File: config.mk
export PLATFORM = ihp-sg13g2
export DESIGN_NAME = main_fsm
export DESIGN_NICKNAME = d
export VERILOG_FILES = /design/src/rtl/main_fsm.sv
export SDC_FILE = /design/constraint.sdc
export NUM_CORES = 1
export LEC_CHECK = 0
export BUFFER_PORTS_ARGS = -buffer_cell sg13g2_buf_2
export CORE_AREA = 22 22 85 88
export DETAILED_ROUTE_END_ITERATION = 16
export DIE_AREA = 0 0 107 110
export PLACE_DENSITY = 0.33
export SYNTH_ARGS = -nofsm -noshare
export SYNTH_HDL_FRONTEND = slang
export SYNTH_SLANG_ARGS = --single-unit
File: constraint.sdc
create_clock -name clk -period 0.9 [get_ports clk]
set_input_delay 0.18 -clock clk [delete_from_list [all_inputs] [get_ports clk]]
set_output_delay 0.18 -clock clk [all_outputs]
set_load 0.01 [all_outputs]
File: src/rtl/main_fsm.sv
// Moore sequencer for the multicycle ARM controller: walks one instruction through
// fetch/decode/execute and drives datapath selects plus raw write strobes.
module main_fsm (
    input  logic       clk,
    input  logic       reset,
    input  logic [1:0] Op,
    input  logic [5:0] Funct,
    output logic [3:0] State,
    output logic       IRWrite,
    output logic       AdrSrc,
    output logic [1:0] ALUSrcA,
    output logic [1:0] ALUSrcB,
    output logic [1:0] ResultSrc,
    output logic       NextPC,
    output logic       RegW,
    output logic       MemW,
    output logic       Branch,
    output logic       ALUOp
);

    typedef enum logic [3:0] {
        S_FETCH    = 4'd0,
        S_DECODE   = 4'd1,
        S_MEMADR   = 4'd2,
        S_MEMREAD  = 4'd3,
        S_MEMWB    = 4'd4,
        S_MEMWRITE = 4'd5,
        S_EXECUTER = 4'd6,
        S_EXECUTEI = 4'd7,
        S_ALUWB    = 4'd8,
        S_BRANCH   = 4'd9,
        S_UNKNOWN  = 4'd10
    } state_e;

    state_e state_q;
    state_e state_d;

    // State register; reset abandons any in-flight instruction.
    always_ff @(posedge clk) begin
        if (reset) begin
            state_q <= S_FETCH;
        end else begin
            state_q <= state_d;
        end
    end

    // Next-state logic; Op/Funct only matter in DECODE and MEMADR.
    always_comb begin
        state_d = S_FETCH;
        case (state_q)
            S_FETCH:    state_d = S_DECODE;
            S_DECODE: begin
                case (Op)
                    2'b00:   state_d = Funct[5] ? S_EXECUTEI : S_EXECUTER;
                    2'b01:   state_d = S_MEMADR;
                    2'b10:   state_d = S_BRANCH;
                    default: state_d = S_UNKNOWN;
                endcase
            end
            S_MEMADR: begin
                if (Funct[0]) begin
                    state_d = S_MEMREAD;
                end else begin
                    state_d = S_MEMWRITE;
                end
            end
            S_MEMREAD:  state_d = S_MEMWB;
            S_MEMWB:    state_d = S_FETCH;
            S_MEMWRITE: state_d = S_FETCH;
            S_EXECUTER: state_d = S_ALUWB;
            S_EXECUTEI: state_d = S_ALUWB;
            S_ALUWB:    state_d = S_FETCH;
            S_BRANCH:   state_d = S_FETCH;
            S_UNKNOWN:  state_d = S_FETCH;
            default:    state_d = S_FETCH;
        endcase
    end

    // Moore output decode; UNKNOWN and illegal codes leave everything at zero.
    always_comb begin
        IRWrite   = 1'b0;
        AdrSrc    = 1'b0;
        ALUSrcA   = 2'b00;
        ALUSrcB   = 2'b00;
        ResultSrc = 2'b00;
        NextPC    = 1'b0;
        RegW      = 1'b0;
        MemW      = 1'b0;
        Branch    = 1'b0;
        ALUOp     = 1'b0;
        case (state_q)
            S_FETCH: begin
                IRWrite   = 1'b1;
                NextPC    = 1'b1;
                ALUSrcA   = 2'b01;
                ALUSrcB   = 2'b10;
                ResultSrc = 2'b10;
            end
            S_DECODE: begin
                ALUSrcA   = 2'b01;
                ALUSrcB   = 2'b10;
                ResultSrc = 2'b10;
            end
            S_MEMADR: begin
                ALUSrcB   = 2'b01;
            end
            S_MEMREAD: begin
                AdrSrc    = 1'b1;
            end
            S_MEMWB: begin
                ResultSrc = 2'b01;
                RegW      = 1'b1;
            end
            S_MEMWRITE: begin
                AdrSrc    = 1'b1;
                MemW      = 1'b1;
            end
            S_EXECUTER: begin
                ALUOp     = 1'b1;
            end
            S_EXECUTEI: begin
                ALUSrcB   = 2'b01;
                ALUOp     = 1'b1;
            end
            S_ALUWB: begin
                RegW      = 1'b1;
            end
            S_BRANCH: begin
                ALUSrcB   = 2'b01;
                ResultSrc = 2'b10;
                Branch    = 1'b1;
            end
            default: begin
                IRWrite   = 1'b0;
            end
        endcase
    end

    assign State = state_q;

endmodule

==> summary.md <==
| Metric | Value |
|---|---|
| Max cap viols | `0` |
| Failing checks | `negative setup slack` |
| Worst r2r src | `State[2]$_SDFF_PP0_` |
| Commonest non-fill, non-tap cell in the layout | `buf_2` |
| Crit path max-delay family | `simple AND/OR/NAND/NOR gates` |
| I/O pin total | `27` |
| Vias in the first global route | `426` |
| Cell Rows | `17` |
| Largest net degree at the start of global routing | `8` |
| Initial antenna violation count | `0` |
| Routed WL per cell | `21.70 microns` |
| FMAX | `1093 MHz` |
| Sequential power share | `35.8%` |
| Max-slew headroom | `95.22%` |
| Sw Share | `31.17%` |
| WP data required | `0.72 ns` |
| Data arrival time of the critical path | `0.74 ns` |
| Placed cells | `79` |
| Filler cells | `306` |
| Metal2 WL | `1149 microns` |
| Reg2Reg Depth | `4` |
| Placed cell areas | `856.4 sq um` |
| Core ar. | `4041 sq um` |
| Sw Pwr | `0.2583 mW` |
| TritonCTS clock tree | `done` |
| CP Class | `flop to output pin` |
| Register area share after synthesis | `30.51%` |
| # nets final | `105` |
| Crit path max-delay cell type | `dfrbpq_2` |
| Least-Margin Pin Slew | `0.1199 ns` |
| Area delta synth->final | `74.01%` |
| RSZ-0062 raised after global routing | `yes` |
| Well Taps | `0` |
| Place WS | `0.05054 ns` |
| Worst Path Buf+Inv | `1` |
| DR pass1 iterations | `4` |
| Critical Path Sink Type | `output pin` |
| Die Ht | `110 microns` |
| CP Cell Sequence | `or3_2 -> nor2_2 -> buf_2` |
| TritonCTS buffer count | `3` |
| Clock share of power | `13.5%` |
| Crit path depth | `3` |
| Detailed Place HPWL | `1565 microns` |
| Slew Viols, Final | `0` |
| Fin area | `1118 sq um` |
| Initial Utilization | `15.90%` |
| CP endpoint | `NextPC` |
| Post-route ant nets | `0` |
| DIE AREA | `11770 sq um` |
| Leak | `184.6 nW` |
| Synth warn | `1` |
| CP max FO | `7` |
| Hold Slack | `0.2444 ns` |
| GR Overflow Total | `0` |
| Commonest cells after routing, fill and taps aside | `buf_2 (24), buf_1 (15), buf_8 (5)` |
| Final core utilization | `27.66%` |
| Worst Skew | `0.001870 ns` |
| FF-to-FF End | `State[0]$_SDFF_PP0_` |
| Share of cells above drive strength 1 | `54.84%` |
| First-pass GRT wire length | `2829 microns` |
| Crit path time final | `0.9150 ns` |
| Via Count | `432` |
| CP max stage delay | `0.22 ns` |
| Power density cells | `741.4 nW/um^2` |
| Largest area contributor in the netlist | `dfrbpq_1` |
| Setup ws final | `-0.01504 ns` |
| Chip width | `107 microns` |
| Distinct cells, synth | `20` |
| Metal4 routed WL | `22 microns` |
| Hold buffers post-CTS | `0` |
| Ant. Diodes | `0` |
| Via density | `4.645` |
| CP startpoint kind | `flop` |
| Worst-Skew Late Latency | `0.14 ns` |
| Final hold violations | `0` |
| Pins over their fanout limit | `0` |
| Tcrit/Tclk final | `101.7%` |
| Worst-path clk slew | `0.03 ns` |
| VDD IR max | `4.181 mV` |
| Outcome | `complete, but fails checks` |
| Mapped cell area | `642.3 sq um` |
| Power Internal | `0.5702 mW` |
| FF+latch count, synth | `4` |
| Total wire length | `2018 microns` |
| Worst min path class | `input port to flop` |
| Initial drt markers | `64` |
| Gr usage total | `2.381%` |
| Max reg flops | `4` |
| Residual DRC | `0` |
| Logic gate share of total power | `50.6%` |
| Yosys top cell area share | `30.51%` |
| # clock sinks | `4` |
| Port buffer count | `21` |
| Total length of routed Metal3 wires | `846 microns` |
| Avg Cell Area, Syn | `12.85 sq um` |
| Final setup fails | `5` |
| RD Place Congestion | `0.4899` |
| Max Root-Sink Buffers | `2` |
| Top post-synthesis cells by area | `dfrbpq_1 (31%), nor2_1 (7.9%), buf_16 (7.1%)` |
| Htree depth | `1` |
| Root buf cell | `buf_2` |
| CP Launch Point | `State[2]$_SDFF_PP0_` |
| Cells after Synth | `50` |
| Setup slack, reg-to-reg | `0.05 ns` |
| Cell Count, Final, Fillers Out | `93` |
-- kinds of logic (layout without fill, tap and decap cells) --
| logic type | count (synthesis) | after routing | share of synthesized area [%] |
|---|---|---|---|
| xor+xnor | 2 | 2 | 4.520 |
| compound gates | 5 | 5 | 7.910 |
| flops | 4 | 4 | 30.51 |
| simple gates | 29 | 29 | 40.96 |
| other cells | 2 | 5 | 2.260 |
| buf+inv | 8 | 48 | 13.84 |
-- how the worst min path moves through the flow --
stage / to / cells past startpoint / slack [ns] / startpoint
after global routing: State[1]$_SDFF_PP0_ / 3 / 0.25 / Funct[0]
after global placement: State[1]$_SDFF_PP0_ / 3 / 0.39 / Funct[0]
after detailed placement: State[1]$_SDFF_PP0_ / 3 / 0.38 / Funct[0]
after CTS: State[1]$_SDFF_PP0_ / 3 / 0.24 / Funct[0]
after floorplan: State[1]$_SDFF_PP0_ / 2 / 0.29 / Funct[0]
final: State[1]$_SDFF_PP0_ / 3 / 0.24 / Funct[0]
-- what timing repair did --
action | CTS | global route
setup buffers | 7 | 4
gates resized for setup | 10 | 19
pin swaps | 3 | 4
endpoints found under the setup margin | 12 | 17
-- power by group through the flow --
stage | clock [mW] | combinational (mW) | sequential, mW
2_1_floorplan | 0 | 0.160 | 0.300
3_3_place_gp | 0 | 0.298 | 0.293
3_5_place_dp | 0 | 0.297 | 0.293
4_1_cts | 0.112 | 0.348 | 0.298
5_1_grt | 0.122 | 0.457 | 0.300
6_report | 0.112 | 0.420 | 0.297
-- worst register-to-register path, stage delays in order, from the launching register on --
cell and delay, ns:
dfrbpq_2 0.22, or3_2 0.22, buf_1 0.09, or3_1 0.13
a21oi_2 0.07
-- layer usage --
metal | up-vias | share of wire (%) | track usage, %
Metal1 | 243 | - | -
Metal2 | 183 | 57 | 6.618
Metal3 | 6 | 42 | 3.280
Metal4 | 0 | 1.1 | 0
Metal5 | - | 0 | 0
-- cell type report --
| class | instances | area, sq um | share of cell area, % |
|---|---|---|---|
| tie | 5 | 36.29 | 3.247 |
| clock buffer | 3 | 27.22 | 2.435 |
| multi-input combinational | 36 | 404.6 | 36.20 |
| sequential | 4 | 203.2 | 18.18 |
| inverter | 4 | 29.03 | 2.597 |
| timing repair buffer | 41 | 417.3 | 37.34 |
-- synth_stat cells --
| library cell | n |
|---|---|
| nor2_1 | 7 |
| nand2b_1 | 3 |
| buf_16 | 1 |
| a21oi_1 | 3 |
| nand2_1 | 4 |
| dfrbpq_1 | 4 |
| tiehi | 1 |
| o21ai_1 | 1 |
| buf_1 | 3 |
| xnor2_1 | 2 |
| tielo | 1 |
| or3_2 | 1 |
| a21oi_2 | 1 |
| or3_1 | 2 |
| nor2b_1 | 3 |
| and2_1 | 1 |
| nor3_1 | 2 |
| inv_1 | 4 |
| nand3b_1 | 2 |
| nand3_1 | 4 |
-- metrics by stage --
stage / total power, mW / setup TNS (ns)
after floorplan: 0.4604 / 0
after global placement: 0.5911 / 0
after detailed placement: 0.5897 / 0
after CTS: 0.7574 / -0.1127
after global routing: 0.8800 / -0.6065
final: 0.8286 / -0.04406
Power figures use the tool's default switching activity.
